--- src/rtl/axis_pkt_rr_arb_pkg.sv ---
// Shared types for the packet round-robin AXI-Stream arbiter.
package axis_pkt_rr_arb_pkg;

  // IDLE: choosing the next source; XFER: one source locked until its tlast.
  typedef enum logic {
    ST_IDLE = 1'b0,
    ST_XFER = 1'b1
  } arb_state_t;

  localparam int PKT_CNT_W = 16;

endpackage

--- src/rtl/axis_skid_reg.sv ---
// Two-entry FIFO-ordered skid register. Its input ready comes from a flop
// (held count), so the downstream tready never reaches the upstream side
// combinationally.
module axis_skid_reg #(
  parameter int W = 35
) (
  input  logic         clk,
  input  logic         rst,
  input  logic [W-1:0] s_data,
  input  logic         s_valid,
  output logic         s_ready,
  output logic [W-1:0] m_data,
  output logic         m_valid,
  input  logic         m_ready
);

  logic [W-1:0] mem_q [2];
  logic [W-1:0] mem_d [2];
  logic         wr_ptr_q, wr_ptr_d;
  logic         rd_ptr_q, rd_ptr_d;
  logic [1:0]   count_q, count_d;
  logic         push, pop;

  assign s_ready = (count_q != 2'd2);
  assign m_valid = (count_q != 2'd0);
  assign m_data  = mem_q[rd_ptr_q];

  // Next-state: write at wr_ptr on push, advance rd_ptr on pop.
  always_comb begin
    push     = s_valid & s_ready;
    pop      = m_valid & m_ready;
    mem_d    = mem_q;
    wr_ptr_d = wr_ptr_q ^ push;
    rd_ptr_d = rd_ptr_q ^ pop;
    count_d  = count_q + {1'b0, push} - {1'b0, pop};
    if (push) begin
      mem_d[wr_ptr_q] = s_data;
    end
  end

  // State registers; reset empties the buffer, dropping any partial packet.
  always_ff @(posedge clk or negedge rst) begin
    if (!rst) begin
      mem_q[0] <= '0;
      mem_q[1] <= '0;
      wr_ptr_q <= 1'b0;
      rd_ptr_q <= 1'b0;
      count_q  <= 2'd0;
    end else begin
      mem_q    <= mem_d;
      wr_ptr_q <= wr_ptr_d;
      rd_ptr_q <= rd_ptr_d;
      count_q  <= count_d;
    end
  end

endmodule

--- src/rtl/axis_pkt_rr_arb.sv ---
// Packet-locked round-robin arbiter: shares one AXI-Stream output between
// PORTS packet sources. A grant is chosen in IDLE and held until the granted
// source's tlast beat is accepted, so packets never interleave.
module axis_pkt_rr_arb
  import axis_pkt_rr_arb_pkg::*;
#(
  parameter int   WIDTH      = 32,
  parameter int   PORTS      = 4,
  parameter int   PORTS_BITS = (PORTS <= 2) ? 1 : (PORTS <= 4) ? 2 : (PORTS <= 8) ? 3 : 4,
  parameter logic OUT_REG    = 1'b1
) (
  input  logic                  clk,
  input  logic                  rst,
  input  logic [PORTS*WIDTH-1:0] s_rx_tdata,
  input  logic [PORTS-1:0]      s_rx_tvalid,
  input  logic [PORTS-1:0]      s_rx_tlast,
  output logic [PORTS-1:0]      s_rx_tready,
  output logic [WIDTH-1:0]      m_tx_tdata,
  output logic                  m_tx_tvalid,
  output logic                  m_tx_tlast,
  output logic [PORTS_BITS-1:0] m_tx_tid,
  input  logic                  m_tx_tready,
  input  logic [PORTS-1:0]      port_en,
  output logic                  busy,
  output logic [PKT_CNT_W-1:0]  pkt_cnt
);

  arb_state_t            state_q, state_d;
  logic [PORTS_BITS-1:0] grant_q, grant_d;
  logic [PORTS_BITS-1:0] last_grant_q, last_grant_d;
  logic [PKT_CNT_W-1:0]  pkt_cnt_q, pkt_cnt_d;

  logic [PORTS-1:0]      req;
  logic [WIDTH-1:0]      in_data;
  logic                  in_last;
  logic                  src_valid;
  logic                  in_valid;
  logic                  dn_ready;

  // First requester strictly after 'last', wrapping modulo PORTS.
  function automatic logic [PORTS_BITS-1:0] rr_pick(
    input logic [PORTS-1:0]      r,
    input logic [PORTS_BITS-1:0] last
  );
    logic [PORTS_BITS-1:0] pick;
    logic                  found;
    int                    idx;
    pick  = '0;
    found = 1'b0;
    for (int k = 1; k <= PORTS; k++) begin
      idx = (int'(last) + k) % PORTS;
      if (!found && r[idx]) begin
        pick  = PORTS_BITS'(idx);
        found = 1'b1;
      end
    end
    return pick;
  endfunction

  // Select the granted source's beat.
  always_comb begin
    in_data   = '0;
    in_last   = 1'b0;
    src_valid = 1'b0;
    for (int i = 0; i < PORTS; i++) begin
      if (grant_q == PORTS_BITS'(i)) begin
        in_data   = s_rx_tdata[i*WIDTH +: WIDTH];
        in_last   = s_rx_tlast[i];
        src_valid = s_rx_tvalid[i];
      end
    end
  end

  // Arbitration FSM: next state, grant bookkeeping and upstream ready.
  always_comb begin
    req          = s_rx_tvalid & port_en;
    state_d      = state_q;
    grant_d      = grant_q;
    last_grant_d = last_grant_q;
    pkt_cnt_d    = pkt_cnt_q;
    in_valid     = 1'b0;
    s_rx_tready  = '0;
    case (state_q)
      ST_IDLE: begin
        if (req != '0) begin
          grant_d = rr_pick(req, last_grant_q);
          state_d = ST_XFER;
        end
      end
      ST_XFER: begin
        in_valid = src_valid;
        for (int i = 0; i < PORTS; i++) begin
          s_rx_tready[i] = (grant_q == PORTS_BITS'(i)) && dn_ready;
        end
        if (src_valid && dn_ready && in_last) begin
          last_grant_d = grant_q;
          pkt_cnt_d    = pkt_cnt_q + 1'b1;
          state_d      = ST_IDLE;
        end
      end
      default: state_d = ST_IDLE;
    endcase
  end

  // Arbiter registers; port 0 has first priority out of reset.
  always_ff @(posedge clk or negedge rst) begin
    if (!rst) begin
      state_q      <= ST_IDLE;
      grant_q      <= '0;
      last_grant_q <= PORTS_BITS'(PORTS - 1);
      pkt_cnt_q    <= '0;
    end else begin
      state_q      <= state_d;
      grant_q      <= grant_d;
      last_grant_q <= last_grant_d;
      pkt_cnt_q    <= pkt_cnt_d;
    end
  end

  assign busy    = (state_q == ST_XFER);
  assign pkt_cnt = pkt_cnt_q;

  generate
    if (OUT_REG) begin : g_skid
      localparam int SW = WIDTH + 1 + PORTS_BITS;
      logic [SW-1:0] skid_out;

      axis_skid_reg #(.W(SW)) u_skid (
        .clk     (clk),
        .rst     (rst),
        .s_data  ({grant_q, in_last, in_data}),
        .s_valid (in_valid),
        .s_ready (dn_ready),
        .m_data  (skid_out),
        .m_valid (m_tx_tvalid),
        .m_ready (m_tx_tready)
      );

      assign {m_tx_tid, m_tx_tlast, m_tx_tdata} = skid_out;
    end else begin : g_comb
      assign dn_ready    = m_tx_tready;
      assign m_tx_tvalid = in_valid;
      assign m_tx_tdata  = in_data;
      assign m_tx_tlast  = in_last;
      assign m_tx_tid    = grant_q;
    end
  endgenerate

endmodule

--- config.mk ---
export PLATFORM = asap7
export DESIGN_NAME = axis_pkt_rr_arb
export DESIGN_NICKNAME = d
export VERILOG_FILES = /design/src/rtl/axis_pkt_rr_arb_pkg.sv /design/src/rtl/axis_skid_reg.sv /design/src/rtl/axis_pkt_rr_arb.sv
export SDC_FILE = /design/constraint.sdc
export NUM_CORES = 1
export LEC_CHECK = 0
export ABC_AREA = 1
export BUFFER_PORTS_ARGS = -buffer_cell BUFx2_ASAP7_75t_R
export CORE_MARGIN = 2.5
export CORE_UTILIZATION = 39
export CORNER = TC
export DETAILED_ROUTE_END_ITERATION = 12
export PLACE_DENSITY = 0.65
export RECOVER_POWER = 50
export SETUP_SLACK_MARGIN = 5.0
export SYNTH_ARGS = -nofsm -noshare
export SYNTH_HDL_FRONTEND = slang
export SYNTH_HIERARCHICAL = 1
export SYNTH_MINIMUM_KEEP_SIZE = 0
export SYNTH_SLANG_ARGS = --single-unit
--- constraint.sdc ---
# times in ps, capacitances in fF
create_clock -name clk -period 540 [get_ports clk]
set_input_delay 108 -clock clk [delete_from_list [all_inputs] [get_ports clk]]
set_output_delay 108 -clock clk [all_outputs]
set_load 1 [all_outputs]
--- asap7_excerpts/config.mk ---
# Excerpt of asap7/config.mk
# The design's config.mk overrides what is set with ?=.
export DONT_USE_CELLS          = *x1p*_ASAP7* *xp*_ASAP7*
export DONT_USE_CELLS          += SDF* ICG*
export MIN_ROUTING_LAYER       ?= M2
export MIN_CLK_ROUTING_LAYER   ?= M4
export MAX_ROUTING_LAYER       ?= M7
--- asap7_excerpts/tech.lef ---
# Excerpt of asap7/lef/asap7_tech_1x_201209.lef
LAYER M2
  TYPE ROUTING ;
  DIRECTION HORIZONTAL ;
  WIDTH 0.018 ;
  PITCH 0.045 0.036 ;
END M2
LAYER M3
  TYPE ROUTING ;
  DIRECTION VERTICAL ;
  PITCH 0.036 ;
  WIDTH 0.018 ;
END M3
LAYER M4
  TYPE ROUTING ;
  DIRECTION HORIZONTAL ;
  PITCH 0.048 ;
  WIDTH 0.024 ;
END M4
LAYER M5
  TYPE ROUTING ;
  DIRECTION VERTICAL ;
  PITCH 0.048 ;
  WIDTH 0.024 ;
END M5
LAYER M6
  TYPE ROUTING ;
  DIRECTION HORIZONTAL ;
  PITCH 0.064 ;
  WIDTH 0.032 ;
END M6
LAYER M7
  TYPE ROUTING ;
  DIRECTION VERTICAL ;
  PITCH 0.064 ;
  WIDTH 0.032 ;
  TYPE ROUTING ;
  DIRECTION VERTICAL ;
END M7
# Excerpt of asap7/lef/asap7sc7p5t_28_R_1x_220121a.lef
SITE asap7sc7p5t
  CLASS CORE ;
  SIZE 0.054 BY 0.270 ;
END asap7sc7p5t
--- asap7_excerpts/setRC.tcl ---
# Excerpt of asap7/setRC.tcl
# Resistance in kohm and capacitance in fF, per um of wire. Final timing uses extracted values instead.
set_layer_rc -layer M2 -resistance 4.62311E-02 -capacitance 1.84542E-01
set_layer_rc -layer M3 -resistance 3.63251E-02 -capacitance 1.53955E-01
set_layer_rc -layer M4 -resistance 2.03083E-02 -capacitance 1.89434E-01
set_layer_rc -layer M5 -resistance 1.93005E-02 -capacitance 1.71593E-01
set_layer_rc -layer M6 -resistance 1.18619E-02 -capacitance 1.76146E-01
set_layer_rc -layer M7 -resistance 1.25311E-02 -capacitance 1.47030E-01
set_wire_rc -signal -resistance 3.23151E-02 -capacitance 1.73323E-01
set_wire_rc -clock -resistance 5.13971E-02 -capacitance 1.44549E-01
--- asap7_excerpts/cells.lib ---
/* An excerpt, not the whole library; the values are those that the flow read. It holds, for a
   selection of cell families, the type with the most instances after synthesis of the first run. It
   also covers part of the worst setup path after layout of the first run. Delay tables are given
   for some arcs of that path, cut to the rows and columns near its slews and loads. Where several
   tables fit an arc's edges, the slowest sets its delay; tables that set no delay on this path are
   left out. All files have the units and conditions of the first. Everything else is left out. */
/* asap7/lib/NLDM/asap7sc7p5t_AO_RVT_TT_nldm_211120.lib.gz */
library (asap7sc7p5t_AO_RVT_TT_nldm_211120) {
  delay_model : table_lookup;
  capacitive_load_unit (1,ff);
  leakage_power_unit : "1pW";
  time_unit : "1ps";
  voltage_unit : "1V";
  nom_temperature : 25;
  nom_voltage : 0.7;
  operating_conditions (PVT_0P7V_25C) {
    process : 1;
    temperature : 25;
    voltage : 0.7;
  }
  lu_table_template (delay_template_7x7_x1) {
    variable_1 : input_net_transition;
    variable_2 : total_output_net_capacitance;
  }
  cell (AO21x1_ASAP7_75t_R) {
    area : 0.08748;
    leakage_power () {
      value : 121.333;
    }
    pin (Y) {
      direction : output;
      function : "(A1 * A2) + (B)";
    }
    pin (A1) {
      direction : input;
      capacitance : 0.556025;
    }
    pin (A2) {
      direction : input;
      capacitance : 0.57002;
    }
    pin (B) {
      direction : input;
      capacitance : 0.570737;
    }
  }
  cell (AO21x2_ASAP7_75t_R) {
    area : 0.10206;
    pin (Y) {
      direction : output;
      function : "(A1 * A2) + (B)";
      timing () {
        related_pin : "B";
        timing_sense : positive_unate;
        timing_type : combinational;
        when : "(!A1 * A2)";
        cell_fall (delay_template_7x7_x1) {
          index_1 ("10, 20, 40");
          index_2 ("1.44, 2.88");
          values ( \
            "26.6295, 30.1124", \
            "29.1894, 32.6963", \
            "34.1224, 37.5864" \
          );
        }
      }
    }
    pin (A1) {
      direction : input;
      capacitance : 0.556339;
    }
    pin (A2) {
      direction : input;
      capacitance : 0.5718;
    }
    pin (B) {
      direction : input;
      capacitance : 0.572446;
    }
  }
  cell (AOI22x1_ASAP7_75t_R) {
    area : 0.1458;
    pin (Y) {
      direction : output;
      function : "(!A1 * !B1) + (!A1 * !B2) + (!A2 * !B1) + (!A2 * !B2)";
      timing () {
        related_pin : "A1";
        timing_sense : negative_unate;
        timing_type : combinational;
        when : "(A2 * !B1 * B2)";
        cell_fall (delay_template_7x7_x1) {
          index_1 ("20, 40");
          index_2 ("0.72, 1.44");
          values ( \
            "10.8789, 13.3839", \
            "13.5818, 16.5979" \
          );
        }
      }
    }
    pin (A1) {
      direction : input;
      capacitance : 1.07125;
    }
    pin (A2) {
      direction : input;
      capacitance : 1.20547;
    }
    pin (B1) {
      direction : input;
      capacitance : 0.977455;
    }
    pin (B2) {
      direction : input;
      capacitance : 1.12135;
    }
  }
}
/* asap7/lib/NLDM/asap7sc7p5t_INVBUF_RVT_TT_nldm_220122.lib.gz */
library (asap7sc7p5t_INVBUF_RVT_TT_nldm_211120) {
  lu_table_template (delay_template_7x7_x1) {
    variable_1 : input_net_transition;
    variable_2 : total_output_net_capacitance;
  }
  cell (BUFx10_ASAP7_75t_R) {
    area : 0.20412;
    pin (Y) {
      direction : output;
      function : "A";
      timing () {
        related_pin : "A";
        timing_sense : positive_unate;
        timing_type : combinational;
        cell_rise (delay_template_7x7_x1) {
          index_1 ("80, 160, 320");
          index_2 ("46.08, 92.16, 184.32");
          values ( \
            "58.7507, 77.9199, 115.952", \
            "71.3263, 90.4453, 128.637", \
            "87.8187, 106.78, 144.551" \
          );
        }
      }
    }
    pin (A) {
      direction : input;
      capacitance : 1.20694;
    }
  }
  cell (INVx3_ASAP7_75t_R) {
    area : 0.0729;
    pin (Y) {
      direction : output;
      function : "!A";
      timing () {
        related_pin : "A";
        timing_sense : negative_unate;
        timing_type : combinational;
        cell_fall (delay_template_7x7_x1) {
          index_1 ("40, 80");
          index_2 ("11.52, 23.04");
          values ( \
            "28.1584, 40.9919", \
            "38.0251, 54.6368" \
          );
        }
      }
    }
    pin (A) {
      direction : input;
      capacitance : 1.76686;
    }
  }
}
/* asap7/lib/NLDM/asap7sc7p5t_OA_RVT_TT_nldm_211120.lib.gz */
library (asap7sc7p5t_OA_RVT_TT_nldm_211120) {
  lu_table_template (delay_template_7x7_x1) {
    variable_1 : input_net_transition;
    variable_2 : total_output_net_capacitance;
  }
  cell (OAI21x1_ASAP7_75t_R) {
    area : 0.11664;
    pin (Y) {
      direction : output;
      function : "(!A1 * !A2) + (!B)";
      timing () {
        related_pin : "B";
        timing_sense : negative_unate;
        timing_type : combinational;
        when : "(!A1 * A2)";
        cell_fall (delay_template_7x7_x1) {
          index_1 ("20, 40, 80");
          index_2 ("2.88, 5.76");
          values ( \
            "19.373, 27.5656", \
            "25.0625, 34.3845", \
            "32.9824, 45.1841" \
          );
        }
      }
    }
    pin (A1) {
      direction : input;
      capacitance : 1.1124;
    }
    pin (A2) {
      direction : input;
      capacitance : 0.952497;
    }
    pin (B) {
      direction : input;
      capacitance : 1.25069;
    }
  }
}
/* asap7/lib/NLDM/asap7sc7p5t_SEQ_RVT_TT_nldm_220123.lib */
library (asap7sc7p5t_SEQ_RVT_TT_nldm_220123) {
  lu_table_template (delay_template_7x7) {
    variable_1 : input_net_transition;
    variable_2 : total_output_net_capacitance;
  }
  cell (DFFASRHQNx1_ASAP7_75t_R) {
    area : 0.37908;
    leakage_power () {
      value : 288.555;
    }
    pin (QN) {
      direction : output;
      function : "IQN";
      timing () {
        related_pin : "CLK";
        timing_sense : non_unate;
        timing_type : rising_edge;
        cell_rise (delay_template_7x7) {
          index_1 ("10, 20, 40");
          index_2 ("5.76, 11.52, 23.04");
          values ( \
            "80.8384, 105.117, 151.12", \
            "84.197, 108.496, 154.343", \
            "89.7751, 114.05, 160.054" \
          );
        }
      }
    }
    pin (CLK) {
      direction : input;
      capacitance : 0.462899;
    }
    pin (D) {
      direction : input;
      capacitance : 0.561679;
    }
    pin (RESETN) {
      direction : input;
      capacitance : 0.73979;
    }
    pin (SETN) {
      direction : input;
      capacitance : 1.07945;
    }
    ff (IQN,IQNN) {
      clear : "!SETN";
      clocked_on : "CLK";
      next_state : "!D";
      preset : "!RESETN";
    }
  }
}
/* asap7/lib/NLDM/asap7sc7p5t_SIMPLE_RVT_TT_nldm_211120.lib.gz */
library (asap7sc7p5t_SIMPLE_RVT_TT_nldm_211120) {
  lu_table_template (delay_template_7x7_x1) {
    variable_1 : input_net_transition;
    variable_2 : total_output_net_capacitance;
  }
  cell (NOR2x1_ASAP7_75t_R) {
    area : 0.08748;
    leakage_power () {
      value : 82.0628;
    }
    pin (Y) {
      direction : output;
      function : "(!A * !B)";
      timing () {
        related_pin : "B";
        timing_sense : negative_unate;
        timing_type : combinational;
        cell_rise (delay_template_7x7_x1) {
          index_1 ("10, 20, 40, 80");
          index_2 ("1.44, 2.88, 5.76, 11.52, 23.04");
          values ( \
            "12.7294, 18.3724, 29.6078, 52.0548, 96.8005", \
            "15.8252, 21.623, 32.8967, 55.2697, 99.886", \
            "20.4139, 27.8606, 39.4473, 61.8779, 106.531", \
            "26.358, 36.3008, 51.8688, 75.5422, 120.47" \
          );
        }
      }
    }
    pin (A) {
      direction : input;
      capacitance : 1.00136;
    }
    pin (B) {
      direction : input;
      capacitance : 1.01718;
    }
  }
}
== Word level (Yosys, flattened, before mapping) ==
Cells that the tools add are included.
Widths: inputs -> output; s select.

* Flip-flop bits (word level): 95
* Bits in latches: 0
* Memory bits (writable): 0
* Bits in read-only memories: 0
* Input port bits: 143
* Output and inout port bits: 57
* Word-level logic and storage cells: 109
* Memories kept: 0

* Add/subtract/negate cells: 7
* Multiply operators: 0
* Divide/modulo/power cells: 0
* Magnitude comparators: 7
* Equality and inequality tests: 4
* Shifts and indexed selects: 0
* Muxes and demuxes: 48
* Bitwise operators: 12
* Reductions and logical operators: 22

{| class="wikitable"
|+ Operator list
! cell !! count
|-
| $mux 35 || 4
|-
| $mux 32 || 4
|-
| $bwmux 70 || 1
|-
| $demux 35 s1 || 1
|-
| $mux 1 || 28
|-
| $add 16x1->16 const B || 1
|-
| $lt 3x4->1 const B || 4
|-
| $logic_and 1x1->1 || 10
|-
| $bmux 1 s2 || 4
|-
| $mux 2 || 4
|-
| $reduce_or 2->1 || 4
|-
| $add 2x1->2 const B || 2
|-
| $add 2x2->2 const B || 2
|-
| $and 1x1->1 const A || 4
|-
| $and 4x4->4 || 1
|-
| $eq 2x2->1 const B || 2
|-
| $ge 2x2->1 const B || 2
|-
| $mux 4 || 1
|-
| $not 1->2 || 2
|-
| $reduce_and 2->1 || 2
|-
| $reduce_bool 4->1 || 1
|-
| $logic_not 1->1 || 3
|-
| $add 2x1->2 || 1
|-
| $and 1x1->1 || 2
|-
| other kinds (9) || 10
|}

== Depth between registers and ports, before layout ==
Gate-level depths: netlist of the first run.

* Depth after elaboration: 22
* Mapped depth: 16
* Gate-level depth less buffers: 11

== Modules after synthesis ==
Netlist of the first run, hierarchy kept.

{| class="wikitable"
|+ Modules (own cells, without submodules)
! module !! instances !! cells an instance !! area each (sq um) !! sequential area each (sq um)
|-
| axis_skid_reg || 1 || 331 || 52.780 || 28.052
|-
| axis_pkt_rr_arb || 1 || 306 || 39.526 || 7.961
|}

== Worst setup path before layout of the first run ==
No wires, ideal clock.

* Path type: register -> register
* From: reg grant_q[1]
* To: reg g_skid.u_skid/mem_q[68] (netlist bit)
* Library setup time: 19.5 ps
* Data arrival time: 390.9 ps
* Data required time: 520.5 ps
* Path slack: 129.6 ps
* Cell stages (with the launch flop): 15
* Buffers on the path: 4
* Clock period less this slack: 410.4 ps
* Cell sequence: DFFASRHQNx1 NOR2x2 INVx3 BUFx6f OA21x2 INVx1 AO21x2 BUFx6f BUFx12f INVx1 INVx1 AOI21x1 AND2x4 BUFx2 AO21x1

* Longest elaborated chain between the ends: 7
* Elaborated cells between the ends (all ways): 10
* Classes of those cells: eq/ne: 3; mux: 5; bitwise: 1; reduce/logical: 1

{| class="wikitable"
|+ RTL lines
! what !! RTL line !! source
|-
| from (decl) || axis_pkt_rr_arb.sv:29 || <nowiki>logic [PORTS_BITS-1:0] grant_q, grant_d;</nowiki>
|-
| from (signal assigned) || axis_pkt_rr_arb.sv:114 || <nowiki>grant_q <= grant_d;</nowiki>
|-
| $logic_not 2->1 || axis_pkt_rr_arb.sv:66 || <nowiki>if (grant_q == PORTS_BITS'(i)) begin</nowiki>
|-
| $mux 1 (3 in series) || axis_pkt_rr_arb.sv:66 ||
|-
| $mux 1 * || axis_pkt_rr_arb.sv:66 ||
|-
| $mux 1 * || axis_pkt_rr_arb.sv:83 || <nowiki>case (state_q)</nowiki>
|-
| net in_valid || axis_pkt_rr_arb.sv:37 || <nowiki>logic in_valid;</nowiki>
|-
| $and 1x1->1 * || axis_skid_reg.sv:30 || <nowiki>push = s_valid & s_ready;</nowiki>
|-
| to (signal assigned) || axis_skid_reg.sv:50 || <nowiki>mem_q <= mem_d;</nowiki>
|-
| to (decl) || axis_skid_reg.sv:17 || <nowiki>logic [W-1:0] mem_q [2];</nowiki>
|}

The timed path passes the listed nets; every way through them passes the cells marked *.
A chain may end at the register's enable or synchronous reset.

== Worst setup path after layout of the first run ==
* From: reg grant_q[1]
* To: reg g_skid.u_skid/mem_q[30] (netlist bit)

Same word-level chain as after synthesis.

== Use of the excerpt's cells after synthesis of the first run ==
{| class="wikitable"
|+ Instances and area
! library cell !! count !! total area (sq um)
|-
| DFFASRHQNx1 || 95 || 36.013
|-
| NOR2x1 || 89 || 7.786
|-
| AO21x1 || 63 || 5.511
|-
| OAI21x1 || 41 || 4.782
|-
| AO21x2 || 36 || 3.674
|-
| AOI22x1 || 2 || 0.292
|-
| INVx3 || 2 || 0.146
|-
| other types (26) || 309 || 34.103
|-
| all cells || 637 || 92.306
|}

== Worst setup path after layout of the first run, arc by arc ==
Extracted parasitics: loads include the wires, and delays are computed at the effective capacitance, not at the whole load.

* Path type: register -> register
* Clock arrival at the launching flip-flop: 65.8 ps

{| class="wikitable"
|+ Arc by arc
! library cell !! pins !! edges !! wire delay to the input (ps) !! input slew (ps) !! output load (fF) !! arc delay (ps)
|-
| DFFASRHQNx1 || CLK to QN || rise to rise || 0.0 || 28.4 || 6.70 || 90.1
|-
| INVx3 || A to Y || rise to fall || 0.8 || 73.3 || 20.11 || 45.4
|-
| NOR2x1 || B to Y || fall to rise || 1.4 || 67.7 || 1.84 || 27.0
|-
| AOI22x1 || A1 to Y || rise to fall || 0.1 || 34.0 || 0.64 || 12.5
|-
| AO21x2 || A1 to Y || fall to fall || 0.1 || 23.0 || 1.68 || 30.4
|-
| INVx1 || A to Y || fall to rise || 0.2 || 12.4 || 2.93 || 18.3
|-
| OAI21x1 || B to Y || rise to fall || 0.3 || 29.3 || 4.34 || 26.3
|-
| NOR2x1 || B to Y || fall to rise || 0.4 || 38.9 || 18.19 || 84.8
|-
| BUFx10 || A to Y || rise to rise || 1.6 || 170.4 || 48.84 || 62.1
|-
| NOR2x1 || B to Y || rise to fall || 30.7 || 110.0 || 0.78 || 23.3
|-
| AO21x2 || B to Y || fall to fall || 0.1 || 25.3 || 0.61 || 28.5
|}

* Data arrival time: 550.3 ps
* Data required time: 601.1 ps
* Path slack: 50.8 ps

==> results.py, run 1 <==
metrics = {
    "cells_and_area": {
        "nets": 1045,
        "multi_input_comb_area_um2": 49.8,
        "layout.cells.non_filler": 1019,
        "layout_commonest_cell": "BUFx2",
        "drive_gt1_share_pct": 39.1,
        "mostFrequentLayoutCells": "200 x BUFx2, 95 x DFFASRHQNx1, 95 x TIEHIx1",
        "antenna_cells": 0,
        "seqCellArea_um2": 36.0,
        "synthToLayoutAreaGrowth_pct": 21.3,
        "fin_area_um2": 112,
        "fillers": 1246,
    },
    "sta": {
        "finalSetupViolCount": 0,
        "period_share_pct": 90.6,
        "fin_crit_ps": 489,
        "max_freq_mhz": 2040,
        "hold_violations": 0,
        "rsz0062_at_grt": "false",
        "slew_viol_final": 0,
        "worstMarginPinSlew_ps": 301,
        "finalClockSkew_ps": 5.91,
        "setup_ws_ps": 50.8,
        "relSlewSlack_pct": 5.81,
        "setup-tns-final_ps": 0,
    },
    "yosys": {
        "syn_inst": 637,
        "syn_area_um2": 92.3,
        "synth_ff_type": "DFFASRHQNx1",
        "synth_seq_area_share_pct": 39.0,
        "yosysWarnings": 33,
        "synth_top_cell_by_area": "DFFASRHQNx1",
        "synth.distinct_cells": 33,
        "ys_ff_latch": 95,
        "yosys.area.top_type_share_pct": 39.0,
        "async_flop_share_pct": 100,
        "synth_top_cells_by_area": "DFFASRHQNx1 39%, NOR2x1 8.4%, AOI21x1 7.2%",
        "synth.avg_cell_area_um2": 0.145,
    },
    "grt": {
        "grt_max_degree": 71,
        "grt.overflow.total": 0,
        "grtUsageTotal_pct": 7.15,
        "grt_pass1_wl_mm": 3.77,
        "grt_pass1_vias": 6601,
    },
    "placement": {
        "io_buffer_count": 199,
        "place_inst": 1003,
        "place_area_um2": 110,
        "place_ws_ps": 118,
        "dp_hpwl_mm": 1.87,
        "gp_congestion": 0.539,
    },
    "critical_path": {
        "critPathKind": "flop to flop",
        "endpoint_kind": "flop",
        "start_kind": "flop",
        "rrSetupSlack_ps": 51,
        "crit_arrival_ps": 550,
        "crit_required_ps": 601,
        "worst-path-max-fanout": 52,
    },
    "cts": {
        "cts_setup_buffers": 0,
        "root_buffer": "BUFx4",
        "cts_max_level": 3,
        "clockBufferDepth": 2,
        "cts_tree": "done",
        "numCtsBuffers": 9,
        "ctsHoldBuffers": 0,
        "cts_sinks": 95,
        "clkLatencyLatePin_ps": 67,
        "path_clk_slew_ps": 28,
        "ctsResizeCount": 0,
    },
    "detailed_routing": {
        "remaining_drc_errors": 0,
        "drt-initial-drc-count": 170,
        "ant_nets": 0,
        "dr_total_vias": 7005,
        "dr.pass1.iters": 2,
        "routed_wl_mm": 2.51,
        "avgViaCountPerCell": 6.87,
        "post_drt_wl_per_cell_um": 2.46,
    },
    "die": {
        "start_util_pct": 39.8,
        "die_area_um2": 416,
        "rows": 56,
        "core_um2": 232,
        "die_h_um": 20.4,
        "die_w_um": 20.4,
        "io_pins": 200,
    },
    "worst_hold_path": {
        "hp-class": "flop to flop",
    },
    "power_and_ir_drop": {
        "p_leak_uw": 0.0727,
        "peakVddDrop_mv": 3.98,
        "pwr_density_cell_nw_per_um2": 13500,
    },
    "flow_run": {
        "drv_cap": 0,
    },
    "run_status": {
        "status": "finished, final reports clean",
    },
}
path summary, 6_finish.rpt:
path	startpoint	endpoint	cells past startpoint
max	grant_q[1]	g_skid.u_skid/mem_q[30]	10
min	busy	grant_q[0]	2
max reg2reg	grant_q[1]	g_skid.u_skid/mem_q[30]	10
min reg2reg	busy	grant_q[0]	2
max in group asynchronous	rst	g_skid.u_skid/mem_q[57]	2
min in group asynchronous	rst	g_skid.u_skid/mem_q[44]	1
area by class of cell:
cell class	count	share of cell area, %
Sequential cell	95	32.2
Inverter	34	1.45
Tap cell	112	2.92
Multi-Input combinational cell	460	44.5
Timing Repair Buffer	207	13.7
Clock buffer	11	1.19
Tie cell	95	3.71
Clock inverter	5	0.417
registers in the layout, indices dropped and copies added (netlist names):
name                    cells
grant_q                     2
pkt_cnt                    16
g_skid.u_skid/mem_q        70
g_skid.u_skid/wr_ptr_q      1
g_skid.u_skid/count_q       2
last_grant_q                2
g_skid.u_skid/rd_ptr_q      1
busy                        1
logic make-up after synthesis:
logic type      synth area share, %
compound gates                 33.1
xor+xnor                       3.65
buf+inv                        6.81
flops                          39.0
other cells                  0.0948
simple gates                   17.4
layer usage:
metal | wire (um) | share of wire, % | vias up | global-route usage (%)
M3 | 1090 | 43 | 447 | 13.0
M1 | - | - | 2629 | -
M6 | 0 | 0 | 0 | 0
M7 | 0 | 0 | - | 0
M5 | 167 | 6.7 | 0 | 2.98
M4 | 342 | 14 | 104 | 3.85
M2 | 909 | 36 | 3825 | 15.5
worst max-delay path, cell delays in order, from the launching register on:
cell and delay, ps:
DFFASRHQNx1 90, INVx3 45, NOR2x1 27, AOI22x1 12, AO21x2 30, INVx1 18
OAI21x1 26, NOR2x1 85, BUFx10 62, NOR2x1 23, AO21x2 28
cells in the mapped netlist (7+ instances only):
| cell | instances |
|---|---|
| AND2x2 | 37 |
| AND3x1 | 8 |
| AO21x1 | 63 |
| AO21x2 | 36 |
| AO22x1 | 32 |
| AOI21x1 | 57 |
| BUFx2 | 25 |
| BUFx3 | 7 |
| BUFx6f | 11 |
| DFFASRHQNx1 | 95 |
| INVx1 | 30 |
| NAND2x1 | 21 |
| NAND3x1 | 9 |
| NOR2x1 | 89 |
| OA22x2 | 28 |
| OAI21x1 | 41 |
| XOR2x2 | 19 |
stage by stage:
stage          power [uW]  hold WS [ps]  util (%)
2_1_floorplan        1260          69.2         -
3_3_place_gp         1400          71.4      47.6
3_5_place_dp         1410          72.5      47.6
4_1_cts              1530          63.4      48.4
5_1_grt              1590          72.4      48.3
6_report             1520          67.8      48.3
where the power goes:
part           total, uW  switching [uW]  internal (uW)
combinational        972             518            453
sequential           418            85.8            332
clock                126            75.6           50.7
Power figures use the tool's default switching activity.
==> inputs of run 2 (changes only) <==
CTS_BUF_LIST = BUFx4_ASAP7_75t_R   (was default)
==> results.py, run 2 (same netlist as run 1, synthesis figures left out) <==
metrics = {
    "power_and_ir_drop": {
        "power_switching_uw": 681,
        "p_sw_share_pct": 45.3,
        "power.share.sequential_pct": 27.8,
        "pwr_density_cell_nw_per_um2": 13500,
        "p_leak_uw": 0.0722,
        "p_comb_share_pct": 64.7,
        "peakVddDrop_mv": 3.97,
        "p_clk_share_pct": 7.5,
        "p_int_uw": 821,
    },
    "sta": {
        "setup-tns-final_ps": 0,
        "hold_violations": 0,
        "max_freq_mhz": 2040,
        "finalClockSkew_ps": 5.87,
        "relSlewSlack_pct": 4.64,
        "worstMarginPinSlew_ps": 305,
        "period_share_pct": 90.8,
        "rsz0062_at_grt": "false",
        "slew_viol_final": 0,
        "finalSetupViolCount": 0,
        "fin_crit_ps": 490,
    },
    "detailed_routing": {
        "ant_nets": 0,
        "dr.pass1.iters": 3,
        "remaining_drc_errors": 0,
        "avgViaCountPerCell": 6.90,
        "post_drt_wl_per_cell_um": 2.46,
        "dr_total_vias": 7028,
        "drt-initial-drc-count": 164,
        "routed_wl_mm": 2.51,
    },
    "grt": {
        "grt.overflow.total": 0,
        "grt_max_degree": 71,
        "grtUsageTotal_pct": 7.14,
        "grt_pass1_wl_mm": 3.76,
        "grt_pass1_vias": 6610,
    },
    "cts": {
        "root_buffer": "BUFx4",
        "clockBufferDepth": 2,
        "cts_tree": "done",
        "ctsHoldBuffers": 0,
        "cts_sinks": 95,
        "cts_max_level": 3,
        "path_clk_slew_ps": 29,
        "ctsResizeCount": 0,
        "clkLatencyLatePin_ps": 67,
        "numCtsBuffers": 9,
        "cts_setup_buffers": 0,
    },
    "run_status": {
        "status": "finished, final reports clean",
    },
    "die": {
        "die_h_um": 20.4,
        "die_area_um2": 416,
        "die_w_um": 20.4,
        "io_pins": 200,
        "core_um2": 232,
        "start_util_pct": 39.8,
        "rows": 56,
    },
    "critical_path": {
        "crit_arrival_ps": 551,
        "worst-path-max-fanout": 52,
        "rrSetupSlack_ps": 50,
        "critPathKind": "flop to flop",
        "r2r_cells": 10,
        "endpoint_kind": "flop",
        "start_kind": "flop",
        "r2r-end": "g_skid.u_skid/mem_q[30]",
        "crit_required_ps": 601,
        "crit_path_start": "grant_q[1]",
        "r2r-start": "grant_q[1]",
    },
    "cells_and_area": {
        "largest_reg_flops": 70,
        "nets": 1045,
        "multi_input_comb_area_um2": 49.8,
        "fillers": 1246,
        "mostFrequentLayoutCells": "200 x BUFx2, 95 x DFFASRHQNx1, 95 x TIEHIx1",
        "antenna_cells": 0,
        "layout.cells.non_filler": 1019,
        "seqCellArea_um2": 36.0,
        "layout_commonest_cell": "BUFx2",
        "largest_register": "g_skid.u_skid/mem_q",
        "synthToLayoutAreaGrowth_pct": 21.0,
        "drive_gt1_share_pct": 39.1,
    },
    "placement": {
        "place_inst": 1003,
        "io_buffer_count": 199,
        "dp_hpwl_mm": 1.87,
        "gp_congestion": 0.539,
    },
    "worst_hold_path": {
        "hp-start": "busy",
        "worstHoldEndpoint": "grant_q[0]",
        "min_path_cells": 2,
        "hp-class": "flop to flop",
    },
    "flow_run": {
        "drv_cap": 0,
    },
}
[run 2: cell types whose count changed in the layout (fill, tap and decap cells not counted)]
cell	previous run	this run
BUFx10	3	1
INVx2	2	4
[run 2: worst max-delay path by stage]
stage,to,depth (start not counted)
2_1_floorplan,g_skid.u_skid/mem_q[68],14
3_3_place_gp,g_skid.u_skid/mem_q[1],10
3_5_place_dp,g_skid.u_skid/mem_q[8],10
4_1_cts,s_rx_tready[2],4
5_1_grt,g_skid.u_skid/mem_q[30],10
6_report,g_skid.u_skid/mem_q[30],10
[run 2: power by group through the flow]
stage	clock (uW)	combinational, uW	sequential [uW]
2_1_floorplan	0	854	406
3_3_place_gp	0	978	425
3_5_place_dp	0	982	425
4_1_cts	113	986	419
5_1_grt	120	1030	425
6_report	112	973	418
[run 2: cell type report]
type,instances,area share [%]
inverter,34,1.45
multi-input combinational,460,44.6
tap,112,2.92
clock inverter,7,0.522
sequential,95,32.2
clock buffer,9,0.823
timing repair buffer,207,13.7
tie,95,3.72
[run 2: per-stage QoR]
stage / setup slack, ps / hold WS, ps / utilization (%) / area [um^2] / power (uW)
3_5_place_dp: 118 / 72.5 / 47.6 / 110 / 1410
6_report: 49.7 / 67.6 / 48.2 / 112 / 1500
5_1_grt: 40.7 / 72.4 / 48.2 / 112 / 1570
4_1_cts: 76.7 / 63.4 / 48.2 / 112 / 1520
3_3_place_gp: 122 / 71.4 / 47.6 / 110 / 1400
2_1_floorplan: 130 / 69.2 / - / 96.4 / 1260
[run 2: routing by layer]
metal	GRT usage [%]	vias to the layer above	wire length, um
M4	3.69	106	333
M1	-	2629	-
M3	13.0	429	1080
M2	15.5	3864	921
M5	3.15	0	171
M6	0	0	0
M7	0	-	0
[run 2: critical path, stage by stage, from the launching register on]
cell         delay, ps
DFFASRHQNx1         90
INVx3               45
NOR2x1              27
AOI22x1             12
AO21x2              30
INVx1               18
OAI21x1             26
NOR2x1              85
BUFx10              62
NOR2x1              23
AO21x2              29
